**src/rtl/counter_sequencer.sv**
```systemverilog
// Command sequencer: queues {dir, len} commands in a 2-entry FIFO and steps a 3-bit up/down counter.
// Optional SEQ_SAT_GUARD_EN aborts a run before the driven counter would wrap.
module counter_sequencer #(
  parameter int unsigned LEN_W = 4
) (
  input  logic             clk,
  input  logic             rst,
  input  logic             cmd_valid,
  output logic             cmd_ready,
  input  logic             cmd_dir,
  input  logic [LEN_W-1:0] cmd_len,
  input  logic             pause,
  input  logic [2:0]       cnt_value,
  output logic             cnt_en,
  output logic             up_down,
  output logic             busy,
  output logic             done,
  output logic [LEN_W-1:0] steps_left,
  output logic             sat
);

  localparam int unsigned DEPTH = 2;
  localparam int unsigned CNT_W = 2;

  typedef struct packed {
    logic             dir;
    logic [LEN_W-1:0] len;
  } cmd_t;

  typedef enum logic [1:0] {
    S_IDLE,
    S_RUN,
    S_PAUSE,
    S_DONE
  } state_t;

  state_t           state;
  state_t           state_nxt;
  logic [LEN_W-1:0] steps_nxt;
  logic             up_down_nxt;
  logic             done_nxt;
  logic             sat_nxt;
  logic             sat_hit;

  cmd_t             fifo_mem [DEPTH];
  cmd_t             head;
  logic             wr_ptr;
  logic             rd_ptr;
  logic [CNT_W-1:0] fifo_cnt;
  logic             fifo_full;
  logic             fifo_empty;
  logic             push;
  logic             pop;

  // Command FIFO: no bypass, so a freshly pushed command is seen by IDLE one cycle later
  assign fifo_full  = (fifo_cnt == CNT_W'(DEPTH));
  assign fifo_empty = (fifo_cnt == '0);
  assign cmd_ready  = !fifo_full && !rst;
  assign push       = cmd_valid && cmd_ready;
  assign head       = fifo_mem[rd_ptr];

  always_ff @(posedge clk) begin
    if (push) begin
      fifo_mem[wr_ptr] <= cmd_t'{dir: cmd_dir, len: cmd_len};
    end
  end

  always_ff @(posedge clk) begin
    if (rst) begin
      wr_ptr   <= 1'b0;
      rd_ptr   <= 1'b0;
      fifo_cnt <= '0;
    end else begin
      if (push) begin
        wr_ptr <= !wr_ptr;
      end
      if (pop) begin
        rd_ptr <= !rd_ptr;
      end
      if (push && !pop) begin
        fifo_cnt <= fifo_cnt + CNT_W'(1);
      end else if (pop && !push) begin
        fifo_cnt <= fifo_cnt - CNT_W'(1);
      end
    end
  end

`ifdef SEQ_SAT_GUARD_EN
  // Stop before the counter would wrap past its end in the active direction
  assign sat_hit = up_down ? (cnt_value == 3'd7) : (cnt_value == 3'd0);
`else
  logic unused_cnt_value;
  assign unused_cnt_value = ^cnt_value;
  assign sat_hit          = 1'b0;
`endif

  // Next-state, FIFO pop and combinational strobes
  always_comb begin
    state_nxt   = state;
    steps_nxt   = steps_left;
    up_down_nxt = up_down;
    done_nxt    = 1'b0;
    sat_nxt     = 1'b0;
    pop         = 1'b0;
    cnt_en      = 1'b0;
    busy        = 1'b0;

    unique case (state)
      S_IDLE: begin
        if (!fifo_empty) begin
          pop         = 1'b1;
          up_down_nxt = head.dir;
          steps_nxt   = head.len;
          if (head.len == '0) begin
            state_nxt = S_DONE;
            done_nxt  = 1'b1;
          end else begin
            state_nxt = S_RUN;
          end
        end
      end
      S_RUN: begin
        busy = !rst;
        if (sat_hit) begin
          state_nxt = S_DONE;
          done_nxt  = 1'b1;
          sat_nxt   = 1'b1;
        end else if (pause) begin
          state_nxt = S_PAUSE;
        end else begin
          cnt_en    = !rst;
          steps_nxt = steps_left - LEN_W'(1);
          if (steps_left == LEN_W'(1)) begin
            state_nxt = S_DONE;
            done_nxt  = 1'b1;
          end
        end
      end
      S_PAUSE: begin
        busy = !rst;
        if (!pause) begin
          state_nxt = S_RUN;
        end
      end
      S_DONE: begin
        state_nxt = S_IDLE;
      end
      default: begin
        state_nxt = S_IDLE;
      end
    endcase
  end

  always_ff @(posedge clk) begin
    if (rst) begin
      state      <= S_IDLE;
      steps_left <= '0;
      up_down    <= 1'b0;
      done       <= 1'b0;
      sat        <= 1'b0;
    end else begin
      state      <= state_nxt;
      steps_left <= steps_nxt;
      up_down    <= up_down_nxt;
      done       <= done_nxt;
      sat        <= sat_nxt;
    end
  end

endmodule

```
**config.mk**
```make
export PLATFORM = asap7
export DESIGN_NAME = counter_sequencer
export DESIGN_NICKNAME = d
export VERILOG_FILES = /design/src/rtl/counter_sequencer.sv
export SDC_FILE = /design/constraint.sdc
export NUM_CORES = 1
export LEC_CHECK = 0
export ABC_AREA = 1
export ABC_CLOCK_PERIOD_IN_PS = 550
export BUFFER_PORTS_ARGS = -buffer_cell BUFx2_ASAP7_75t_R
export CAP_MARGIN = 20
export CELL_PAD_IN_SITES_DETAIL_PLACEMENT = 1
export CELL_PAD_IN_SITES_GLOBAL_PLACEMENT = 2
export CORE_UTILIZATION = 38
export CORNER = BC
export DETAILED_ROUTE_END_ITERATION = 10
export PLACE_DENSITY_LB_ADDON = 0.2
export SLEW_MARGIN = 30
export SYNTH_ARGS = -nofsm -noshare
export SYNTH_HDL_FRONTEND = slang
export SYNTH_SLANG_ARGS = --single-unit
```
**constraint.sdc**
```tcl
# times in ps, capacitances in fF
create_clock -name clk -period 550 [get_ports clk]
set_clock_uncertainty 20 [all_clocks]
set_input_delay 27.5 -clock clk [delete_from_list [all_inputs] [get_ports clk]]
set_output_delay 27.5 -clock clk [all_outputs]
set_load 0.5 [all_outputs]
```
==> results.md, run 1 <==
* Status: finished, final reports clean
* Critical path, cell by cell: INVx1 > NOR2x1 > OA21x2 > BUFx2
* Critical path type: flop to output port
* Clk buf depth at 2
* Fraction of registers with async set/reset at 0%
* Post-Route WL at about 300 µm
* CP endpoint kind: output port
* Fin. Hold Viols at 0
* Fmax at 4570 MHz
* Vias at around 1200
* CP max FO at 8
* Worst Hold Class: primary input to flop
* Global Route Usage Sum at around 5.1%
* Vias per cell at 5.16
* Storage cell area at around 6.7 µm²
* Placed cell area at 20.7 µm²
* Post-synth top area share at 36.6%
* Number of port buffers at 17
* RePlAce Congestion at 0.501
* Vias in the first global route at 1291
* Fin Setup TNS at 0 ps
* Site row count at 25
* Post-synth cell types at 20
* Synth Flop Type: DFFHQNx1
* Synth Cell Area at around 18 µm²
* CTS sink count at 23
* PwrDens at 16600 nW/µm²
* #FFs+latches synth at 23
* Post-route minimum period at 219 ps
* IO Pins at 22
* DRC at 0
* Syn-to-layout area delta at 20.8%
* Yosys warns at 1
* Synth top cells by count: NAND2x1, DFFHQNx1, INVx1
* Die footprint at 80.0 µm²
* Post-Syn Nets at 162
* Routed length per instance at 1.28 µm
* Relative slew slack at about 76%
* Final global-route overflow total at 0
* Buf+Inv Stages, Crit Path at 2
* DPL Wire Length at between 200 and 250 µm
* Core ar. at around 47 µm²
* Initial core utilization at approximately two fifths
* Final Setup Violations at 0
* Nets at a little under 200
* H-tree depth at 1
* Antenna Cells at 0
* Slowest-stage cell, CP: DFFHQNx1
* Share of cells above drive strength 1 at between 30 and 40%
* Largest net degree at the start of global routing at 14
* Worst endpoint data arrival time at around 170 ps
* Die X at 8.94 µm
* Synth Instances at 150
* Startpoint Class: flop
* Initial drt markers at 8
* Design area at 22.1 µm²
* Antenna Violating Nets Remaining at 0
* Pre-antenna DRT Iters at 2
* Most common cell in the netlist: NAND2x1
* Multi-input logic area at 10.2 µm²
* Top post-synthesis cells by area: DFFHQNx1, NAND2x1, OA21x2, AOI21x1, NOR2x1
* Cell taking the most area after synthesis: DFFHQNx1
* Syn_area_per_cell at 0.122 µm²
* Leak pwr at approximately 13 nW
* Die H at ~9 µm
* Layout fillers at approximately 350
* RSZ-0062 raised after global routing: no
* CTS tree: done
* Max-cap violations at 0
* Worst-skew pair later-pin latency at approximately 37 ps
* Reg clk slew, reported paths at 30 ps
* Worst slew pin tran at 76.0 ps
* Total CTS buffers at 3
* Seq/Total Area, Yosys at 36.6%
* Top delay family on crit path: flip-flops
* First-pass GRT wire length at 524 µm
* Fin crit share at 39.8%
* Slowest stage delay, CP at between 50 and 60 ps
* Max-slew violations at 0
* CTS root buffer: BUFx2
* CP required at between 500 and 600 ps
* Worst VDD drop at roughly 0.0023 V
* Final Core Density at 47.4%
* # Post-CTS Setup Buffers at 0
[power by group]
part	switching (W)	internal, W	total (W)
combinational	0.0000997	0.0000900	0.000190
clock	0.0000200	0.0000198	0.0000398
sequential	0.0000284	0.000109	0.000138
total	0.000148	0.000219	0.000367
[flip-flops by register name (all words and copies together) (netlist names), named ones only]
register and cells:
done 1, fifo_cnt 2, fifo_mem 10, rd_ptr 1, state 2, steps_left 4, up_down 1, wr_ptr 1
[metal layers]
layer  wire, µm  share of wire, %  vias to the layer above  global-route usage [%]
M1            -                 -                      533                       -
M2          124                42                      627                    10.4
M3          147                50                       21                    10.6
M4           16               5.4                       10                    1.84
M5            8               2.7                        0                    1.87
M6            0                 0                        0                       0
M7            0                 0                        -                       0
[tightest hold or removal path, stage by stage]
cell and delay (ps):
BUFx2 10, BUFx2 25, AOI21x1 9
[what timing repair did]
action                                  in CTS  in global routing
hold buffers                                13                  1
resized for setup                            0                  0
endpoints found under the hold margin       14                  1
endpoints found under the setup margin       0                  0
[metrics by stage]
step	worst slack (ps)	std cells	hold WS, ps	power (W)
2_1_floorplan	369	150	13.1	0.000307
3_3_place_gp	357	213	25.3	0.000327
3_5_place_dp	354	213	25.2	0.000330
4_1_cts	330	230	0.784	0.000371
5_1_grt	324	231	3.06	0.000382
6_report	331	231	3.24	0.000367
[worst paths after layout]
path / startpoint / to / slack (ps) / cells past startpoint
worst max-delay path: state[1] / busy / 331 / 4
worst min-delay path: rst / steps_left[1] / 3 / 3
worst max register to register: fifo_cnt[0] / steps_left[1] / 359 / 6
worst min register to register: fifo_mem[1][4] / fifo_mem[1][4] / 26 / 2
[layout make-up]
type | instances | area share [%]
Tie cell | 1 | 0.198
Tap cell | 50 | 6.59
Clock buffer | 4 | 2.04
Inverter | 21 | 4.35
Multi-Input combinational cell | 101 | 46.3
Sequential cell | 23 | 30.3
Timing Repair Buffer | 31 | 10.2
[cells by family (layout without fill, tap and decap cells)]
group | count (synthesis) | after routing | share of synthesized area [%]
AND/OR/NAND/NOR | 55 | 55 | 28.0
AO/OA/AOI/OAI | 42 | 42 | 24.4
XOR/XNOR | 4 | 4 | 3.50
flip-flops | 23 | 23 | 36.6
buffers and inverters | 25 | 56 | 7.24
other | 1 | 1 | 0.239
[layout by cell type (no fill, tap or decap), types with 3 or more instances in the layout]
| cell | instances |
|---|---|
| BUFx2 | 34 |
| NAND2x1 | 29 |
| DFFHQNx1 | 23 |
| INVx1 | 18 |
| OA21x2 | 16 |
| NOR2x1 | 12 |
| AOI21x1 | 10 |
| OAI21x1 | 8 |
| AO21x1 | 7 |
| AND2x2 | 4 |
| XOR2x2 | 4 |
| AND3x1 | 4 |
| INVx2 | 3 |
| NAND2x2 | 3 |
Power figures use the tool's default switching activity.
==> run 2, diff against run 1 <==
--- a/config.mk
+++ b/config.mk
@@ -6,12 +6,12 @@
 export NUM_CORES = 1
 export LEC_CHECK = 0
 export ABC_AREA = 1
-export ABC_CLOCK_PERIOD_IN_PS = 550
+export ABC_CLOCK_PERIOD_IN_PS = 180
 export BUFFER_PORTS_ARGS = -buffer_cell BUFx2_ASAP7_75t_R
 export CAP_MARGIN = 20
 export CELL_PAD_IN_SITES_DETAIL_PLACEMENT = 1
 export CELL_PAD_IN_SITES_GLOBAL_PLACEMENT = 2
-export CORE_UTILIZATION = 38
+export CORE_UTILIZATION = 32
 export CORNER = BC
 export DETAILED_ROUTE_END_ITERATION = 10
 export PLACE_DENSITY_LB_ADDON = 0.2
==> constraint.sdc (replaced) <==
# times in ps, capacitances in fF
create_clock -name clk -period 180 [get_ports clk]
set_clock_uncertainty 20 [all_clocks]
set_input_delay 9 -clock clk [delete_from_list [all_inputs] [get_ports clk]]
set_output_delay 9 -clock clk [all_outputs]
set_load 0.5 [all_outputs]
==> run 2 against run 1 <==
  * Power rose to 3.2 times the previous value
  * Utilization down 2.5 points
  * Register-to-register slack worse by 360 ps
  * Combinational power rose to 3.7 times the previous value
  * Flip-flop and latch count unchanged
  * Cell area up 11%
  * Largest cell class unchanged
  * Critical endpoint is now cnt_en
==> results.md, run 2 (same netlist as run 1, synthesis figures left out) <==
* Reg clk slew, reported paths at 29 ps (was 30 ps)
* Reg-to-reg startpoint: fifo_cnt[0] (unchanged)
* Fin Setup TNS at 0 ps (unchanged)
* First-pass GRT wire length at 564 µm (was 524 µm)
* Die H at 9.57 µm (was 8.94 µm)
* Startpoint Class: flop (unchanged)
* DRC at 0 (unchanged)
* Vias at 1305 (was 1191)
* Initial drt markers at 14 (was 8)
* H-tree depth at 1 (unchanged)
* Final global-route overflow total at 0 (unchanged)
* Int Power at 0.000708 W (was 0.000219 W)
* PwrDens at 48300 nW/µm² (was 16600 nW/µm²)
* Hold depth at 5 (was 3)
* Number of flip-flops in the largest register at 10 (unchanged)
* M3 Usage GRT at 9.44% (was 10.6%)
* Dpl cells at 225 (was 213)
* Largest regs: fifo_mem x10, steps_left x4 (unchanged)
* Nets at 217 (was 194)
* Layout fillers at 394 (was 352)
* Final Setup Violations at 0 (unchanged)
* GR M4 Demand/Resource at 1.42% (was 1.84%)
* Clk buf depth at 2 (unchanged)
* Fin. Hold Viols at 0 (unchanged)
* DPL Wire Length at 245 µm (was 241 µm)
* M2 usage in global routing at 10.8% (was 10.4%)
* Largest net degree at the start of global routing at 13 (was 14)
* Core ar. at 54.7 µm² (was 46.7 µm²)
* WHS Endpoint: fifo_mem[0][3] (was steps_left[1])
* CP startpoint: state[0] (was state[1])
* Reg2reg end: steps_left[2] (was steps_left[1])
* Critical path type: flop to output port (unchanged)
* Logic gate share of total power at 58.6% (was 51.7%)
* Die X at 9.57 µm (was 8.94 µm)
* CTS tree: done (unchanged)
* Number of port buffers at 17 (unchanged)
* Worst VDD drop at 0.00656 V (was 0.00234 V)
* Post-route setup slack at 2.99 ps (was 331 ps)
* Max-cap violations at 0 (unchanged)
* IO Pins at 22 (unchanged)
* Net Sw Frac at 40.3% (about the same)
* Hold path startpoint: cmd_len[3] (was rst)
* Pre-antenna DRT Iters at 2 (unchanged)
* Leak pwr at 15.2 nW (was 12.8 nW)
* CTS root buffer: BUFx2 (unchanged)
* Storage cell area at 6.72 µm² (was 6.71 µm²)
* Commonest non-fill, non-tap cell in the layout: BUFx2 (unchanged)
* Antenna Violating Nets Remaining at 0 (unchanged)
* Worst-skew pair later-pin latency at 36 ps (was 37 ps)
* RSZ-0062 raised after global routing: yes (was no)
* Die footprint at 91.5 µm² (was 80.0 µm²)
* Setup Slack @ Placement at -2.40 ps (was 354 ps)
* Routed length per instance at 1.25 µm (was 1.28 µm)
* Status: finished, final reports clean (unchanged)
* Global Route Usage Sum at 4.84% (was 5.10%)
* Fin crit share at 98.3%
* P_sw at 0.000478 W (was 0.000148 W)
* Clk pwr share at 7.5% (was 10.8%)
* Relative slew slack at 82.5% (was 76.3%)
* Post-Route WL at 322 µm (was 296 µm)
* Final Core Density at 44.9% (was 47.4%)
* Post-route minimum period at 177 ps
* Site row count at 27 (was 25)
* GRT Max-Usage Layer: M2 (was M3)
* Fin cells at 258 (was 231)
* R2R setup slack at 3 ps (was 359 ps)
* CTS sink count at 23 (unchanged)
* Seq pwr share at 33.9% (was 37.5%)
* Worst endpoint data arrival time at 148 ps (was 171 ps)
* Max-slew violations at 0 (unchanged)
* Vias per cell at 5.06 (was 5.16)
* Total CTS buffers at 3 (unchanged)
* Most frequent cells in the layout: BUFx2, NAND2x1, DFFHQNx1 (unchanged)
* Worst Hold Class: primary input to flop (unchanged)
* Worst slew pin tran at 55.9 ps (was 76.0 ps)
* Share of cells above drive strength 1 at 46.6% (was 36.5%)
* Vias in the first global route at 1366 (was 1291)
* RePlAce Congestion at 0.523 (was 0.501)
* Initial core utilization at 33.5% (was 39.3%)
* Multi-input logic area at 10.8 µm² (was 10.2 µm²)
* Syn-to-layout area delta at 34.0% (was 20.8%)
* CP max FO at 3 (was 8)
* Antenna Cells at 0 (unchanged)
* Tot Pwr at 0.00119 W (was 0.000367 W)
* CP endpoint kind: output port (unchanged)
* CP required at 151 ps (was 502 ps)
* Reg with most FFs: fifo_mem (unchanged)
* Fmax at 5650 MHz
* Path depth of the worst reg2reg path at 6 (unchanged)
==> run 2: cell types whose count changed in the layout (fill, tap and decap cells not counted), moves of 2 or more <==
cell / delta
NOR2x2: +2
BUFx2: +8
INVx1: -2
NOR2x1: -2
BUFx3: +14
==> run 2: how the worst max path moves through the flow <==
stage                           endpoint  slack (ps)
after floorplan              fifo_cnt[0]        0.03
after global placement    fifo_mem[1][1]        0.05
after detailed placement  fifo_mem[1][0]          -2
after CTS                           busy          -2
after global routing       steps_left[2]          -4
final                             cnt_en           3
==> run 2: repair_timing <==
item	4_1_cts	5_1_grt
setup buffers	1	3
gates cloned	0	1
endpoints found under the hold margin	23	0
endpoints found under the setup margin	6	8
resized for setup	3	9
pin swaps	0	5
hold buffers	24	0
==> run 2: worst max-delay path: stages, from the launching register on <==
cell	delay [ps]
DFFHQNx1	51
INVx2	16
NAND3x2	18
NOR2x1	11
BUFx3	15
==> run 2: routing by layer <==
| layer | routed length [µm] | vias to the layer above | part of all wire, % |
|---|---|---|---|
| M1 | - | 579 | - |
| M2 | 146 | 683 | 45 |
| M3 | 152 | 29 | 47 |
| M4 | 13 | 14 | 4.0 |
| M5 | 10 | 0 | 3.1 |
| M6 | 0 | 0 | 0 |
| M7 | 0 | - | 0 |
==> run 2: final cells by class <==
| type | count | share of cell area [%] |
|---|---|---|
| Clock buffer | 4 | 1.19 |
| Inverter | 21 | 4.09 |
| Multi-Input combinational cell | 102 | 43.9 |
| Sequential cell | 23 | 27.4 |
| Tap cell | 54 | 6.41 |
| Tie cell | 1 | 0.178 |
| Timing Repair Buffer | 53 | 16.9 |
==> run 2: power groups by stage <==
stage               Clock [W]  Combinational, W  Sequential, W
global placement            0          0.000635       0.000408
global route        0.0000965          0.000733       0.000407
finish              0.0000894          0.000695       0.000401
detailed placement          0          0.000639       0.000409
floorplan                   0          0.000537       0.000407
CTS                 0.0000916          0.000665       0.000400
==> run 2: metrics by stage <==
step,instance area (µm²),hold WS (ps)
after floorplan,18.4,-5.43
final,24.6,1.84
after global placement,21.5,7.11
after global routing,24.6,0.513
after detailed placement,21.5,7.28
after CTS,23.8,0.751
==> run 3, diff against run 2 <==
--- a/config.mk
+++ b/config.mk
@@ -14,6 +14,7 @@
 export CORE_UTILIZATION = 32
 export CORNER = BC
 export DETAILED_ROUTE_END_ITERATION = 10
+export GPL_TIMING_DRIVEN = 0
 export PLACE_DENSITY_LB_ADDON = 0.2
 export SLEW_MARGIN = 30
 export SYNTH_ARGS = -nofsm -noshare
==> run 3 against run 2 <==
  * The run now ends with negative setup slack unresolved
  * Utilization increased by 1.9 points
  * First-iteration DRC count decreased by 36%
  * Global-route usage increased by 0.42 points
  * Flip-flop and latch count unchanged
  * Critical endpoint is now fifo_mem[1][1]
  * Maximum frequency decreased by 2.5%
  * Power increased by 5.0%
  * Via count increased by 6.7%
  * Hold slack got worse by 1.0 ps
  * Critical path type is now flop to flop
  * Setup slack got worse by 4.6 ps
==> results.md, run 3 (same netlist as run 1, synthesis figures left out) <==
* Pre-antenna DRT Iters at 3 (was 2)
* Net Sw Frac at 40.0% (was 40.3%)
* Initial drt markers at 9 (was 14)
* Number of port buffers at 17 (unchanged)
* WHS Endpoint: state[0] (was fifo_mem[0][3])
* Clk buf depth at 2 (unchanged)
* Share of cells above drive strength 1 at 51.6% (was 46.6%)
* Leak pwr at 16.6 nW (was 15.2 nW)
* M4 routed WL at 12 µm (was 13 µm)
* Max-cap violations at 0 (unchanged)
* GR M4 Demand/Resource at 1.61% (was 1.42%)
* Hold depth at 5 (unchanged)
* Fin. Hold Viols at 0 (unchanged)
* Fmax at 5510 MHz (was 5650 MHz)
* Site row count at 27 (unchanged)
* Total CTS buffers at 3 (unchanged)
* Hold path startpoint: pause (was cmd_len[3])
* Syn-to-layout area delta at 39.7% (was 34.0%)
* R2R setup slack at -2 ps (was 3 ps)
* Fin cells at 269 (was 258)
* Status: finished with violations (was finished, final reports clean)
* CP max FO at 5 (was 3)
* P_sw at 0.000498 W (was 0.000478 W)
* Reg with most FFs: fifo_mem (unchanged)
* Logic gate share of total power at 59.9% (was 58.6%)
* Int Power at 0.000746 W (was 0.000708 W)
* Worst Hold Class: primary input to flop (unchanged)
* Post-route minimum period at 182 ps (was 177 ps)
* Worst slew pin tran at 38.8 ps (was 55.9 ps)
* Startpoint Class: flop (unchanged)
* Reg clk slew, reported paths at 30 ps (was 29 ps)
* First-pass GRT wire length at 606 µm (was 564 µm)
* Dpl cells at 221 (was 225)
* Vias per cell at 5.17 (was 5.06)
* Largest regs: fifo_mem x10, steps_left x4 (unchanged)
* Layout fillers at 382 (was 394)
* Relative slew slack at 87.9% (was 82.5%)
* WHS at 0.798 ps (was 1.84 ps)
* Largest net degree at the start of global routing at 13 (unchanged)
* Vias at 1392 (was 1305)
* Final global-route overflow total at 0 (unchanged)
* Core ar. at 54.7 µm² (unchanged)
* DPL Wire Length at 255 µm (was 245 µm)
* Worst-skew pair later-pin latency at 36 ps (about the same)
* PwrDens at 48600 nW/µm² (was 48300 nW/µm²)
* Post-Route WL at 363 µm (was 322 µm)
* Die footprint at 91.5 µm² (unchanged)
* Worst endpoint data arrival time at 190 ps (was 148 ps)
* Die H at 9.57 µm (unchanged)
* Fin crit share at 101% (was 98.3%)
* Clk pwr share at 7.3% (was 7.5%)
* GRT Max-Usage Layer: M3 (was M2)
* Final Core Density at 46.8% (was 44.9%)
* Max-slew violations at 0 (unchanged)
* CTS tree: done (unchanged)
* Vias in the first global route at 1440 (was 1366)
* Initial core utilization at 33.5% (unchanged)
* CTS root buffer: BUFx2 (unchanged)
* Violated checks: negative setup slack
* Commonest non-fill, non-tap cell in the layout: BUFx2 (unchanged)
* M3 Usage GRT at 11.5% (was 9.44%)
* IO Pins at 22 (unchanged)
* Antenna Violating Nets Remaining at 0 (unchanged)
* Critical path type: flop to flop (was flop to output port)
* Routed length per instance at 1.35 µm (was 1.25 µm)
* Seq pwr share at 32.8% (was 33.9%)
* Worst VDD drop at 0.00740 V (was 0.00656 V)
* Path depth of the worst reg2reg path at 7 (was 6)
* M2 usage in global routing at 10.6% (was 10.8%)
* H-tree depth at 1 (unchanged)
* Most frequent cells in the layout: BUFx2, NAND2x1, DFFHQNx1 (unchanged)
* Reg-to-reg startpoint: fifo_cnt[1] (was fifo_cnt[0])
* CTS sink count at 23 (unchanged)
* DRT M2 WL at 153 µm (was 146 µm)
* Reg2reg end: fifo_mem[1][1] (was steps_left[2])
* Final Setup Violations at 3 (was 0)
* DRC at 0 (unchanged)
* CP required at 189 ps (was 151 ps)
* Die X at 9.57 µm (unchanged)
* Nets at 228 (was 217)
* RePlAce Congestion at 0.525 (was 0.523)
* Multi-input logic area at 10.7 µm² (was 10.8 µm²)
* Global Route Usage Sum at 5.26% (was 4.84%)
* RSZ-0062 raised after global routing: yes (unchanged)
* Number of flip-flops in the largest register at 10 (unchanged)
* Antenna Cells at 0 (unchanged)
* Post-route setup slack at -1.57 ps (was 2.99 ps)
* Storage cell area at 6.77 µm² (was 6.72 µm²)
* CP endpoint kind: flop (was output port)
* M3 WL at 186 µm (was 152 µm)
## run 3: stage by stage
stage / setup TNS (ps) / setup slack, ps / instance area [µm²] / power, W
after floorplan: 0 / 0.0251 / 18.4 / 0.000944
after global placement: -57.8 / -10.9 / 21.2 / 0.00101
after detailed placement: -75.8 / -11.9 / 21.2 / 0.00102
after CTS: -0.0966 / -0.0966 / 24.7 / 0.00119
after global routing: -36.5 / -6.88 / 25.6 / 0.00129
final: -2.74 / -1.57 / 25.6 / 0.00124
## run 3: power by group through the flow
stage,Clock [W],Combinational (W),Sequential (W)
floorplan,0,0.000537,0.000407
global placement,0,0.000598,0.000413
detailed placement,0,0.000607,0.000414
CTS,0.0000935,0.000691,0.000405
global route,0.0000986,0.000782,0.000413
finish,0.0000906,0.000746,0.000408
## run 3: how the worst max path moves through the flow
| stage | startpoint | cells after the start | slack [ps] | to |
|---|---|---|---|---|
| after floorplan | fifo_cnt[0] | 5 | 0.03 | fifo_cnt[0] |
| after global placement | fifo_cnt[0] | 6 | -11 | steps_left[2] |
| after detailed placement | fifo_cnt[0] | 6 | -12 | steps_left[2] |
| after CTS | state[0] | 4 | -0.1 | busy |
| after global routing | fifo_cnt[1] | 7 | -7 | fifo_mem[1][1] |
| final | fifo_cnt[1] | 7 | -2 | fifo_mem[1][1] |
## run 3: worst max-delay path: stages, from the launching register on
cell and delay (ps):
DFFHQNx2 53, INVx2 9, AOI21x1 15, NAND2x2 12
OR2x2 23, BUFx6f 16, NAND2x1 8, OA21x2 17
## run 3: cell type report
cell class	instances	area share, %
Buffer	4	1.48
Clock buffer	4	1.14
Inverter	21	3.99
Multi-Input combinational cell	101	41.7
Sequential cell	23	26.4
Tap cell	54	6.15
Tie cell	1	0.171
Timing Repair Buffer	61	19.0
## run 3: layer usage
layer | vias to the layer above | share of wire, %
M1 | 600 | -
M2 | 751 | 42
M3 | 26 | 51
M4 | 15 | 3.3
M5 | 0 | 2.8
M6 | 0 | 0
M7 | - | 0
## run 3: what timing repair did
item / CTS / global route
setup endpoints to repair: 13 / 16
cloned: 1 / 0
resized for setup: 10 / 10
setup buffers: 10 / 6
endpoints found under the hold margin: 21 / 2
hold buffers: 26 / 1
pin swaps: 2 / 4
